[src/rtl/fanout_pkg.sv]
`default_nettype none
// +----------------------------------------------------------------------+
// | fanout_pkg                                                           |
// | Shared widths and FSM state encoding for the fan-IO dispatch path.   |
// | Rev 1.0                                                              |
// +----------------------------------------------------------------------+
package fanout_pkg;

  localparam int DEF_ADDR_WIDTH = 14;
  localparam int DEF_PTR_WIDTH  = 16;
  localparam int DEF_CNT_WIDTH  = 8;

  typedef enum logic [2:0] {
    S_IDLE      = 3'd0,
    S_PTR_FETCH = 3'd1,
    S_PTR_WAIT  = 3'd2,
    S_STREAM    = 3'd3,
    S_DRAIN     = 3'd4,
    S_DONE      = 3'd5
  } fanout_state_t;

endpackage
`default_nettype wire

[src/rtl/fanout_skid_buffer.sv]
`default_nettype none
// +----------------------------------------------------------------------+
// | fanout_skid_buffer                                                   |
// | DEPTH-entry synchronous FIFO holding returned connection targets.    |
// | Rev 1.0                                                              |
// +----------------------------------------------------------------------+
module fanout_skid_buffer #(
  parameter int WIDTH = 14,
  parameter int DEPTH = 4
) (
  input  logic                   clk,
  input  logic                   rst,
  input  logic                   push,
  input  logic [WIDTH-1:0]       push_data,
  input  logic                   pop,
  output logic [WIDTH-1:0]       head,
  output logic [$clog2(DEPTH):0] count,
  output logic                   empty
);
  localparam int PTR_W = $clog2(DEPTH);

  logic [WIDTH-1:0] mem [DEPTH];
  logic [PTR_W-1:0] wr_ptr;
  logic [PTR_W-1:0] rd_ptr;
  logic             do_pop;

  assign empty  = (count == '0);
  assign do_pop = pop && !empty;
  assign head   = mem[rd_ptr];

  always_ff @(posedge clk) begin
    if (push) mem[wr_ptr] <= push_data;
  end

  // DEPTH is a power of two, so the pointers wrap by overflow.
  always_ff @(posedge clk) begin
    if (rst) begin
      wr_ptr <= '0;
      rd_ptr <= '0;
      count  <= '0;
    end else begin
      if (push)   wr_ptr <= wr_ptr + PTR_W'(1);
      if (do_pop) rd_ptr <= rd_ptr + PTR_W'(1);
      case ({push, do_pop})
        2'b10:   count <= count + (PTR_W + 1)'(1);
        2'b01:   count <= count - (PTR_W + 1)'(1);
        default: count <= count;
      endcase
    end
  end

endmodule
`default_nettype wire

[src/rtl/spike_fanout_dispatcher.sv]
`default_nettype none
// +----------------------------------------------------------------------+
// | spike_fanout_dispatcher                                              |
// | Streams a fired neuron's connection list into the spike FIFO.        |
// | Optional FANOUT_STATS_EN adds push and stall counters.               |
// | Rev 1.0                                                              |
// +----------------------------------------------------------------------+
module spike_fanout_dispatcher
  import fanout_pkg::*;
#(
  parameter int ADDR_WIDTH = DEF_ADDR_WIDTH,
  parameter int PTR_WIDTH  = DEF_PTR_WIDTH,
  parameter int CNT_WIDTH  = DEF_CNT_WIDTH,
  parameter int RD_LATENCY = 2,
  parameter int SKID_DEPTH = 4
) (
  input  logic                  clk,
  input  logic                  rst,
  input  logic                  i_fire_valid,
  input  logic [ADDR_WIDTH-1:0] i_fire_addr,
  output logic                  o_fire_ready,
  output logic                  o_ptr_mem_rden,
  output logic [ADDR_WIDTH-1:0] o_ptr_mem_addr,
  input  logic [PTR_WIDTH-1:0]  i_ptr_base,
  input  logic [CNT_WIDTH-1:0]  i_ptr_count,
  output logic                  o_conn_mem_rden,
  output logic [PTR_WIDTH-1:0]  o_conn_mem_addr,
  input  logic [ADDR_WIDTH-1:0] i_conn_target,
  output logic                  o_spike_fifo_wren,
  output logic [ADDR_WIDTH-1:0] o_spike_fifo_wdata,
  input  logic                  i_spike_fifo_full,
  output logic                  o_busy,
  output logic                  o_dispatch_done
`ifdef FANOUT_STATS_EN
  ,
  output logic [31:0]           o_stat_spikes,
  output logic [31:0]           o_stat_stall
`endif
);
  localparam int SKID_CW  = $clog2(SKID_DEPTH) + 1;
  localparam int WAIT_W   = (RD_LATENCY > 1) ? $clog2(RD_LATENCY) : 1;
  localparam int COMMIT_W = $clog2(SKID_DEPTH + RD_LATENCY + 1);

  fanout_state_t         state;
  fanout_state_t         state_nxt;
  logic [ADDR_WIDTH-1:0] neuron;
  logic [PTR_WIDTH-1:0]  conn_addr;
  logic [CNT_WIDTH-1:0]  remaining;
  logic [WAIT_W-1:0]     wait_cnt;
  logic [RD_LATENCY-1:0] vld_pipe;
  logic [RD_LATENCY:0]   vld_ext;
  logic [COMMIT_W-1:0]   in_flight;
  logic [COMMIT_W-1:0]   committed;
  logic [SKID_CW-1:0]    skid_count;
  logic [ADDR_WIDTH-1:0] skid_head;
  logic                  skid_empty;
  logic                  rd_return;
  logic                  issue;
  logic                  pop;
  logic                  wait_last;

  assign wait_last = (wait_cnt == WAIT_W'(RD_LATENCY - 1));
  assign vld_ext   = {vld_pipe, issue};
  assign rd_return = vld_pipe[RD_LATENCY-1];

  always_comb begin
    in_flight = '0;
    for (int i = 0; i < RD_LATENCY; i++) begin
      in_flight = in_flight + COMMIT_W'(vld_pipe[i]);
    end
  end

  // Credits count reads still in the pipe plus entries already buffered,
  // so a return can always be written without checking for space.
  assign committed = in_flight + COMMIT_W'(skid_count);
  assign issue     = (state == S_STREAM) && (remaining != '0) &&
                     (committed < COMMIT_W'(SKID_DEPTH));
  assign pop       = !skid_empty && !i_spike_fifo_full;

  assign o_fire_ready       = (state == S_IDLE);
  assign o_busy             = (state != S_IDLE);
  assign o_dispatch_done    = (state == S_DONE);
  assign o_ptr_mem_rden     = (state == S_PTR_FETCH);
  assign o_ptr_mem_addr     = neuron;
  assign o_conn_mem_rden    = issue;
  assign o_conn_mem_addr    = conn_addr;
  assign o_spike_fifo_wren  = pop;
  assign o_spike_fifo_wdata = skid_empty ? '0 : skid_head;

  always_ff @(posedge clk) begin
    if (rst) state <= S_IDLE;
    else     state <= state_nxt;
  end

  always_comb begin
    state_nxt = state;
    case (state)
      S_IDLE:      if (i_fire_valid) state_nxt = S_PTR_FETCH;
      S_PTR_FETCH: state_nxt = S_PTR_WAIT;
      S_PTR_WAIT:  if (wait_last) state_nxt = (i_ptr_count == '0) ? S_DONE : S_STREAM;
      S_STREAM:    if (issue && remaining == CNT_WIDTH'(1)) state_nxt = S_DRAIN;
      // Leave once the final entry is being popped so done follows the last push.
      S_DRAIN:     if (in_flight == '0 &&
                       (skid_empty || (skid_count == SKID_CW'(1) && pop)))
                     state_nxt = S_DONE;
      S_DONE:      state_nxt = S_IDLE;
      default:     state_nxt = S_IDLE;
    endcase
  end

  always_ff @(posedge clk) begin
    if (rst) begin
      neuron    <= '0;
      conn_addr <= '0;
      remaining <= '0;
      wait_cnt  <= '0;
      vld_pipe  <= '0;
    end else begin
      vld_pipe <= vld_ext[RD_LATENCY-1:0];
      if (o_fire_ready && i_fire_valid) neuron <= i_fire_addr;
      if (state == S_PTR_WAIT) wait_cnt <= wait_cnt + WAIT_W'(1);
      else                     wait_cnt <= '0;
      if (state == S_PTR_WAIT && wait_last) begin
        conn_addr <= i_ptr_base;
        remaining <= i_ptr_count;
      end else if (issue) begin
        conn_addr <= conn_addr + PTR_WIDTH'(1);
        remaining <= remaining - CNT_WIDTH'(1);
      end
    end
  end

  fanout_skid_buffer #(
    .WIDTH (ADDR_WIDTH),
    .DEPTH (SKID_DEPTH)
  ) u_skid (
    .clk       (clk),
    .rst       (rst),
    .push      (rd_return),
    .push_data (i_conn_target),
    .pop       (pop),
    .head      (skid_head),
    .count     (skid_count),
    .empty     (skid_empty)
  );

`ifdef FANOUT_STATS_EN
  always_ff @(posedge clk) begin
    if (rst) begin
      o_stat_spikes <= '0;
      o_stat_stall  <= '0;
    end else begin
      if (pop && o_stat_spikes != '1) o_stat_spikes <= o_stat_spikes + 32'd1;
      if (!skid_empty && i_spike_fifo_full && o_stat_stall != '1)
        o_stat_stall <= o_stat_stall + 32'd1;
    end
  end
`endif

endmodule
`default_nettype wire

[config.mk]
export PLATFORM = asap7
export DESIGN_NAME = spike_fanout_dispatcher
export DESIGN_NICKNAME = d
export VERILOG_FILES = /design/src/rtl/fanout_pkg.sv /design/src/rtl/fanout_skid_buffer.sv /design/src/rtl/spike_fanout_dispatcher.sv
export SDC_FILE = /design/constraint.sdc
export NUM_CORES = 1
export LEC_CHECK = 0
export BUFFER_PORTS_ARGS = -buffer_cell BUFx2_ASAP7_75t_R
export CAP_MARGIN = 20
export CORE_ASPECT_RATIO = 1.1
export CORE_MARGIN = 2
export CORE_UTILIZATION = 30
export CORNER = BC
export DETAILED_ROUTE_END_ITERATION = 10
export PLACE_DENSITY_LB_ADDON = 0.12
export SYNTH_ARGS = -nofsm -noshare
export SYNTH_HDL_FRONTEND = slang
export SYNTH_SLANG_ARGS = --single-unit
[constraint.sdc]
# times in ps, capacitances in fF
create_clock -name clk -period 280 [get_ports clk]
set_input_delay 0 -clock clk [delete_from_list [all_inputs] [get_ports clk]]
set_output_delay 0 -clock clk [all_outputs]
set_load 0.5 [all_outputs]
; ---- Word-level counts from Yosys, hierarchy flattened
; Memory sizes are Yosys's and may differ from the RTL's. A register that Yosys moved wholly into a read port is not among the register bits.
; Index checks and enable logic that the tools add are counted.
[word_totals]
ff_bits = 51
latch_bits = 0
mem_bits_rw = 56
rom_bits = 0
input_bits = 56
output_inout_bits = 50
word_cells = 72
n_memories = 1
[classes]
add_sub_neg = 9
n_mul = 0
div = 0
n_lt_le_gt_ge = 1
n_eq_ne = 13
n_shift = 0
n_mux = 16
bitwise = 1
n_reduce_logical = 22
[memory_table]
columns = memory, words, width, read_ports, rd_clocked_by_memory_dff, write_ports, line_no
row1 = u_skid.mem, 4, 14, 1, 1, 1, fanout_skid_buffer.sv:22  ; logic [WIDTH-1:0] mem [DEPTH];
[ops]
columns = cell, n
row1 = $mux 16, 2
row2 = $add 16x1->16 const B, 1
row3 = $mux 8, 2
row4 = $mux 3, 5
row5 = $pmux 3 s5, 1
row6 = $mux 14, 1
row7 = $logic_and 1x1->1, 9
row8 = $logic_not 3->1, 3
row9 = $eq 8x1->1 const B, 1
row10 = $logic_not 8->1, 1
row11 = $reduce_bool 8->1, 1
row12 = $sub 8x1->8 const B, 1
row13 = $eq 3x1->1 const B, 2
row14 = $eq 3x2->1 const B, 2
row15 = $eq 3x3->1 const B, 2
row16 = $ne 2x2->1 const B, 3
row17 = $pmux 3 s2, 1
row18 = $add 2x1->2 const B, 2
row19 = $mux 2, 2
row20 = $reduce_and 4->1, 1
row21 = $reduce_bool 2->1, 2
row22 = $add 2x3->3, 1
row23 = $add 3x1->3 const B, 1
row24 = $lt 3x3->1 const B, 1
row25 = other kinds (12), 14

; ---- Depth between registers and ports, before layout
; Gate-level depths: netlist of run 1.
[depth]
ltp_word = 8
mapped_depth = 8
ltp_nobuf = 6

; ---- Cells and area by module
; Synthesis of run 1 repeated with hierarchy kept, for this count alone.
[hier_totals]
hier_cells = 700
area_unflattened_um2 = 84.477
[modules_own_cells]
columns = mod, instances, cells_per_inst, area_each_um2, seq_area_each_um2
row1 = fanout_skid_buffer, 1, 367, 45.708, 18.954
row2 = spike_fanout_dispatcher, 1, 333, 38.768, 12.830

; ---- Worst setup path before layout of run 1
; OpenSTA, ideal clock, no wires.
[synth_path]
path_type = register to register
from = register u_skid.count[0]
to = register remaining[5]
setup_ps = 14.9
arrival_time_ps = 199.9
required_ps = 265.1
path_slack_ps = 65.2
stages_incl_launch_ff = 9
path_buffers = 2
synth_period_minus_slack_ps = 214.8
cell_sequence = DFFHQNx1 -> BUFx4f -> MAJx2 -> OR3x1 -> AO221x2 -> INVx3 -> BUFx6f -> AND5x1 -> OR3x2
[synth_via]
elab_chain_cells = 4
[synth_lines]
columns = element, line_no
row1 = from (decl), fanout_skid_buffer.sv:17  ; output logic [$clog2(DEPTH):0] count,
row2 = from (signal assigned), fanout_skid_buffer.sv:45  ; 2'b10: count <= count + (PTR_W + 1)'(1);
row3 = from (signal assigned), fanout_skid_buffer.sv:46  ; 2'b01: count <= count - (PTR_W + 1)'(1);
row4 = from (signal assigned), fanout_skid_buffer.sv:47  ; default: count <= count;
row5 = $add 2x3->3, spike_fanout_dispatcher.sv:75  ; assign committed = in_flight + COMMIT_W'(skid_count);
row6 = $lt 3x3->1, spike_fanout_dispatcher.sv:77  ; (committed < COMMIT_W'(SKID_DEPTH));
row7 = $logic_and 1x1->1, spike_fanout_dispatcher.sv:76  ; assign issue = (state == S_STREAM) && (remaining != '0) &&
row8 = $reduce_bool 2->1 (no source line), --
row9 = to (signal assigned), spike_fanout_dispatcher.sv:125  ; remaining <= i_ptr_count;
row10 = to (signal assigned), spike_fanout_dispatcher.sv:128  ; remaining <= remaining - CNT_WIDTH'(1);
row11 = to (decl), spike_fanout_dispatcher.sv:48  ; logic [CNT_WIDTH-1:0] remaining;
; Every way passes these cells.
; A chain may end at the register's enable or synchronous reset.

; ---- Worst setup path after layout of run 1
[layout_path]
from = register state[2]
to = output o_conn_mem_rden
[layout_via]
elab_chain_cells = 3
[layout_lines]
columns = element, line_no
row1 = from (decl), spike_fanout_dispatcher.sv:44  ; fanout_state_t state;
row2 = from (signal assigned), spike_fanout_dispatcher.sv:92  ; else state <= state_nxt;
row3 = $eq 3x2->1, spike_fanout_dispatcher.sv:76
row4 = $logic_and 1x1->1 (2 in series), spike_fanout_dispatcher.sv:76
row5 = to (decl), spike_fanout_dispatcher.sv:26  ; output logic o_conn_mem_rden,
; Every way passes these cells.

==> results of run 1 <==
-- stage by stage --
stage	util (%)	area (um2)	setup WS, ps	hold WS (ps)	cells
after floorplan	-	80.0	65.2	3.58	648
after global placement	34.4	89.1	50.2	19.6	844
after detailed placement	34.4	89.1	47.4	19.6	844
after CTS	40.2	104	30.9	-15.1	1033
after global routing	40.7	106	23.6	0.147	1051
final	40.7	106	33.7	2.28	1051
-- power by group --
part | total, mW | switching (mW) | internal, mW
clock network | 0.417 | 0.217 | 0.200
logic | 0.377 | 0.158 | 0.220
registers | 0.670 | 0.0277 | 0.642
-- area by class of cell --
class                           count  area [um2]  share of cell area [%]
Timing Repair Buffer              314        23.4                    22.2
Tap cell                          124        3.62                    3.42
Multi-Input combinational cell    405        40.5                    38.4
Clock inverter                      3       0.554                   0.525
Inverter                           83        3.66                    3.46
Clock buffer                       13        2.03                    1.92
Sequential cell                   109        31.8                    30.1
-- worst register-to-register path: stages, from the launching register on --
cell and delay, ps:
DFFHQNx1 59, INVx1 27, OR3x1 26, AO221x2 29, INVx3 27, AND5x1 47
OR3x2 13
-- layer usage --
layer / share of wire, % / track usage (%)
M2: 38 / 11.6
M3: 51 / 11.7
M4: 8.1 / 2.27
M5: 2.9 / 1.60
M6: 0 / 0
M7: 0 / 0
-- final timing paths --
kind                          to  cells after the start              start
max              o_conn_mem_rden                      5           state[2]
min            u_skid.mem[0][12]                      5  i_conn_target[12]
max reg2reg  o_conn_mem_addr[13]                      6           state[2]
min reg2reg          vld_pipe[1]                      1        vld_pipe[0]
-- cells in the final DEF (no fill, tap or decap), types with 2 or more instances in the layout --
cell / netlist / routed
BUFx4: 0 / 9
NOR2x1: 52 / 52
BUFx2: 45 / 296
AO22x1: 3 / 3
NOR3x1: 2 / 2
OAI22x1: 2 / 2
NAND2x1: 48 / 48
DFFHQNx1: 109 / 109
OAI21x1: 8 / 8
INVx5: 0 / 2
BUFx24: 0 / 2
AND5x1: 10 / 10
OR3x1: 20 / 20
OA211x2: 50 / 50
OA21x2: 45 / 45
AND4x1: 7 / 7
OR4x1: 13 / 13
AO221x1: 3 / 3
NAND3x1: 2 / 2
AND2x2: 13 / 13
AO21x1: 66 / 66
OR3x2: 7 / 7
BUFx6f: 2 / 5
XNOR2x2: 5 / 5
AND3x1: 25 / 25
BUFx3: 2 / 13
AOI21x1: 11 / 11
BUFx4f: 2 / 2
XOR2x2: 3 / 3
AO32x1: 4 / 4
INVx1: 82 / 82
-- registers in the layout, indices dropped and copies added (netlist names), named ones only --
| name | count |
|---|---|
| vld_pipe | 2 |
| o_ptr_mem_addr | 14 |
| remaining | 8 |
| u_skid.count | 3 |
| wait_cnt | 1 |
| o_conn_mem_addr | 16 |
| u_skid.wr_ptr | 2 |
| u_skid.mem | 56 |
| state | 3 |
| u_skid.rd_ptr | 2 |
-- logic make-up after synthesis --
logic type / Yosys count / share of synthesized area, %
flops: 109 / 39.7
simple gates: 201 / 23.2
compound gates: 195 / 25.7
xor+xnor: 8 / 1.60
buf+inv: 134 / 9.55
fa+ha+maj: 1 / 0.164
==> results by group, run 1 <==
Run status
  • Outcome: finished, final reports clean

Worst setup path
  • Crit path capture type: output port
  • Crit Path Category: reg -> out
  • Peak per-stage delay on the critical path: 59 ps
  • Crit path max-delay cell type: DFFHQNx1
  • CP Data Arrival Time: 246 ps
  • Reg-to-reg setup timing slack: 45 ps
  • Setup crit start kind: flip-flop
  • CP Cell Sequence: INVx1 > OR3x1 > AO221x2 > INVx3 > BUFx2
  • Worst EP required: 280 ps
  • Crit Path Max Fanout: 31
  • Crit path max-delay family: buffers and inverters
  • Sum of buffers and inverters on the critical path: 3

Drt
  • DRT M2 WL: 749 um
  • DRT Wirelength: 1950 um
  • Routed Antenna Nets: 0
  • Vias per cell: 6.27
  • WL M3: 984 um
  • Drt pass-1 iters: 4
  • Post-DR wirelength/cell: 1.85 um
  • # DRC: 0
  • Via count: 6589
  • Drt initial violations: 107
  • Routed wl M4: 157 um

Job
  • Maxcap violations: 0

Synth
  • Post-synth ARST share: 0%
  • Count leader, synth: DFFHQNx1
  • Seq/Total Area, Yosys: 39.7%
  • List of most frequent post-synthesis cells: DFFHQNx1 (109), INVx1 (82), AO21x1 (66)
  • Area leader, netlist: DFFHQNx1
  • Mapped Cells: 648
  • Synth unique cells: 35
  • Top_reg_cell synth: DFFHQNx1
  • Seq cells post-synth: 109
  • Top-area cell type share of the netlist area: 39.7%
  • Post-Syn Area: 80.0 um2
  • Synthesized area per cell: 0.123 um2
  • Synth area leaders: DFFHQNx1 (40%), OA211x2 (7.3%), AO21x1 (7.2%)
  • Syn nets: 704
  • YS warnings: 1

Finish
  • Fill cells: 1353
  • Nets: 978
  • Share of post-route cells with drive strength above 1: 49.3%
  • Number of antenna diodes: 0
  • Layout area overhead: 32.1%

Die
  • Ports: 106
  • Die X-Extent: 19.6 um
  • Starting density of the core: 30.8%
  • Die area: 413 um2
  • Die H: 21.1 um
  • Core footprint: 259 um2
  • Row cnt: 62

STA
  • Fin crit share: 88.0%
  • Clk_skew: 4.03 ps
  • RSZ-0062 raised after global routing: false
  • Worst slew margin: 68.6%
  • Final setup vio count: 0
  • Final hold vios: 0
  • Count of pins over their slew limit: 0
  • Shortest period the worst path allows: 246 ps
  • Setup TNS: 0 ps
  • Max Fclk: 4.06 GHz
  • Tightest Pin Transition: 101 ps

GRT
  • Vias in the first global route: 6489
  • First-pass GRT wire length: 3130 um
  • Largest net degree at the start of global routing: 51
  • Total grt overflow: 0
  • GRT Total Usage: 5.61%

Pwr
  • VDD IR max: 3.28 mV
  • Tot Pwr: 1.46 mW
  • Power Density: 13900 nW/um2
  • P_leak: 68.5 nW

Clock tree
  • Post-CTS Setup Bufs: 0
  • CTS hold repair buffers: 173
  • CTS tree: built
  • Clk Latency, worst-skew pair: 51 ps
  • CTS buffer count: 9
  • CTS resizes: 0
  • Root Driver: BUFx4
  • CTS sink count: 109
  • Htree depth: 3
  • Clk pin slew, worst setup/hold paths: 24 ps
  • CTS Buffer Depth: 2

Place
  • Gpl congestion: 0.528
  • IO Port Bufs: 105
  • Placed wire-length estimate: 1290 um

Worst hold path
  • Hold Crit Class: in -> reg
Power figures use the tool's default switching activity.
==> run 2: changes to the inputs <==
--- a/config.mk
+++ b/config.mk
@@ -13,6 +13,7 @@
 export CORNER = BC
 export DETAILED_ROUTE_END_ITERATION = 10
 export PLACE_DENSITY_LB_ADDON = 0.12
+export RECOVER_POWER = 50
 export SYNTH_ARGS = -nofsm -noshare
 export SYNTH_HDL_FRONTEND = slang
 export SYNTH_SLANG_ARGS = --single-unit
==> results by group, run 2 (synthesized netlist as in run 1, its figures left out) <==
Finish
  • Layout area overhead: 32.0%
  • Most common cell after layout, fill and taps aside: BUFx2
  • Area of the multi-input gates: 40.5 um2
  • Number of antenna diodes: 0
  • Seq. cell area: 31.8 um2
  • Nets: 978
  • Number of flip-flops in the largest register: 56
  • Most frequent cells in the layout: BUFx2 (302), DFFHQNx1 (109), INVx1 (82)
  • Fill cells: 1357
  • Biggest register: u_skid.mem
  • Share of post-route cells with drive strength above 1: 49.3%

Die
  • Core footprint: 259 um2
  • Die H: 21.1 um
  • Row cnt: 62
  • Ports: 106
  • Die X-Extent: 19.6 um
  • Die area: 413 um2
  • Starting density of the core: 30.8%

Drt
  • DRT M2 WL: 749 um
  • Post-DR wirelength/cell: 1.85 um
  • Via count: 6583
  • # DRC: 0
  • Vias per cell: 6.26
  • Routed Antenna Nets: 0
  • Routed wl M4: 157 um
  • WL M3: 985 um
  • Drt initial violations: 110
  • Drt pass-1 iters: 4
  • DRT Wirelength: 1950 um

Clock tree
  • CTS buffer count: 9
  • CTS hold repair buffers: 173
  • Clk pin slew, worst setup/hold paths: 24 ps
  • CTS sink count: 109
  • CTS resizes: 0
  • Htree depth: 3
  • CTS Buffer Depth: 2
  • CTS tree: built
  • Post-CTS Setup Bufs: 0
  • Clk Latency, worst-skew pair: 51 ps
  • Root Driver: BUFx4

STA
  • Shortest period the worst path allows: 246 ps
  • RSZ-0062 raised after global routing: false
  • Final setup vio count: 0
  • Max Fclk: 4.06 GHz
  • Worst slew margin: 68.6%
  • Tightest Pin Transition: 101 ps
  • Fin crit share: 88.0%
  • Setup TNS: 0 ps
  • Final Hold Slack: 2.28 ps
  • Clk_skew: 4.03 ps
  • Count of pins over their slew limit: 0
  • Final hold vios: 0

GRT
  • Vias in the first global route: 6489
  • First-pass GRT wire length: 3130 um
  • Largest net degree at the start of global routing: 51
  • GRT Total Usage: 5.61%
  • Total grt overflow: 0

Pwr
  • VDD IR max: 3.28 mV
  • Power Density: 13900 nW/um2
  • P_leak: 68.2 nW

Worst setup path
  • CP Data Arrival Time: 246 ps
  • Crit path capture type: output port
  • Setup crit start kind: flip-flop
  • Peak per-stage delay on the critical path: 59 ps
  • Sum of buffers and inverters on the critical path: 3
  • Crit Path Max Fanout: 31
  • Worst EP required: 280 ps
  • CP Cell Sequence: INVx1 > OR3x1 > AO221x2 > INVx3 > BUFx2
  • Crit Path Category: reg -> out
  • Crit path max-delay cell type: DFFHQNx1
  • Crit path max-delay family: buffers and inverters

Place
  • Placed wire-length estimate: 1290 um
  • IO Port Bufs: 105
  • Gpl congestion: 0.528

Run status
  • Outcome: finished, final reports clean

Worst hold path
  • Hold Crit Class: in -> reg

Job
  • Maxcap violations: 0
## run 2: area by class of cell
type                            count  area share (%)
Multi-Input combinational cell    405            38.4
Sequential cell                   109            30.1
Timing Repair Buffer              314            22.1
Inverter                           83            3.47
Tap cell                          124            3.43
Clock buffer                       13            1.92
Clock inverter                      3           0.525
## run 2: per-stage QoR
step                      total power [mW]  worst slack [ps]  instances  instance area [um2]  utilization, %
after floorplan                      0.926              65.2        648                 80.0               -
after global placement                1.01              50.2        844                 89.1            34.4
after detailed placement              1.01              47.4        844                 89.1            34.4
after CTS                             1.47              30.9       1033                  104            40.2
after global routing                  1.51              23.6       1051                  106            40.7
final                                 1.46              33.7       1051                  106            40.7
## run 2: final timing paths
| path | from | slack [ps] | cells past startpoint | end |
|---|---|---|---|---|
| min reg2reg | vld_pipe[0] | 43 | 1 | vld_pipe[1] |
| max | state[2] | 34 | 5 | o_conn_mem_rden |
| max reg2reg | state[2] | 45 | 6 | o_conn_mem_addr[13] |
| min | i_conn_target[12] | 2 | 5 | u_skid.mem[0][12] |
## run 2: report_power, final
part / switching, mW / internal [mW]
sequential: 0.0276 / 0.642
clock: 0.217 / 0.200
combinational: 0.158 / 0.218
## run 2: worst reg2reg max path, stage delays in order (launching register included)
cell and delay [ps]:
DFFHQNx1 59, INVx1 27, OR3x1 26, AO221x2 29
INVx3 27, AND5x1 47, OR3x2 13
## run 2: metal layers
metal	part of all wire (%)	GRT usage (%)	vias to the layer above
M7	0	0	-
M6	0	0	0
M5	2.9	1.60	0
M4	8.1	2.27	64
M3	51	11.7	261
M2	38	11.6	3498
M1	-	-	2760
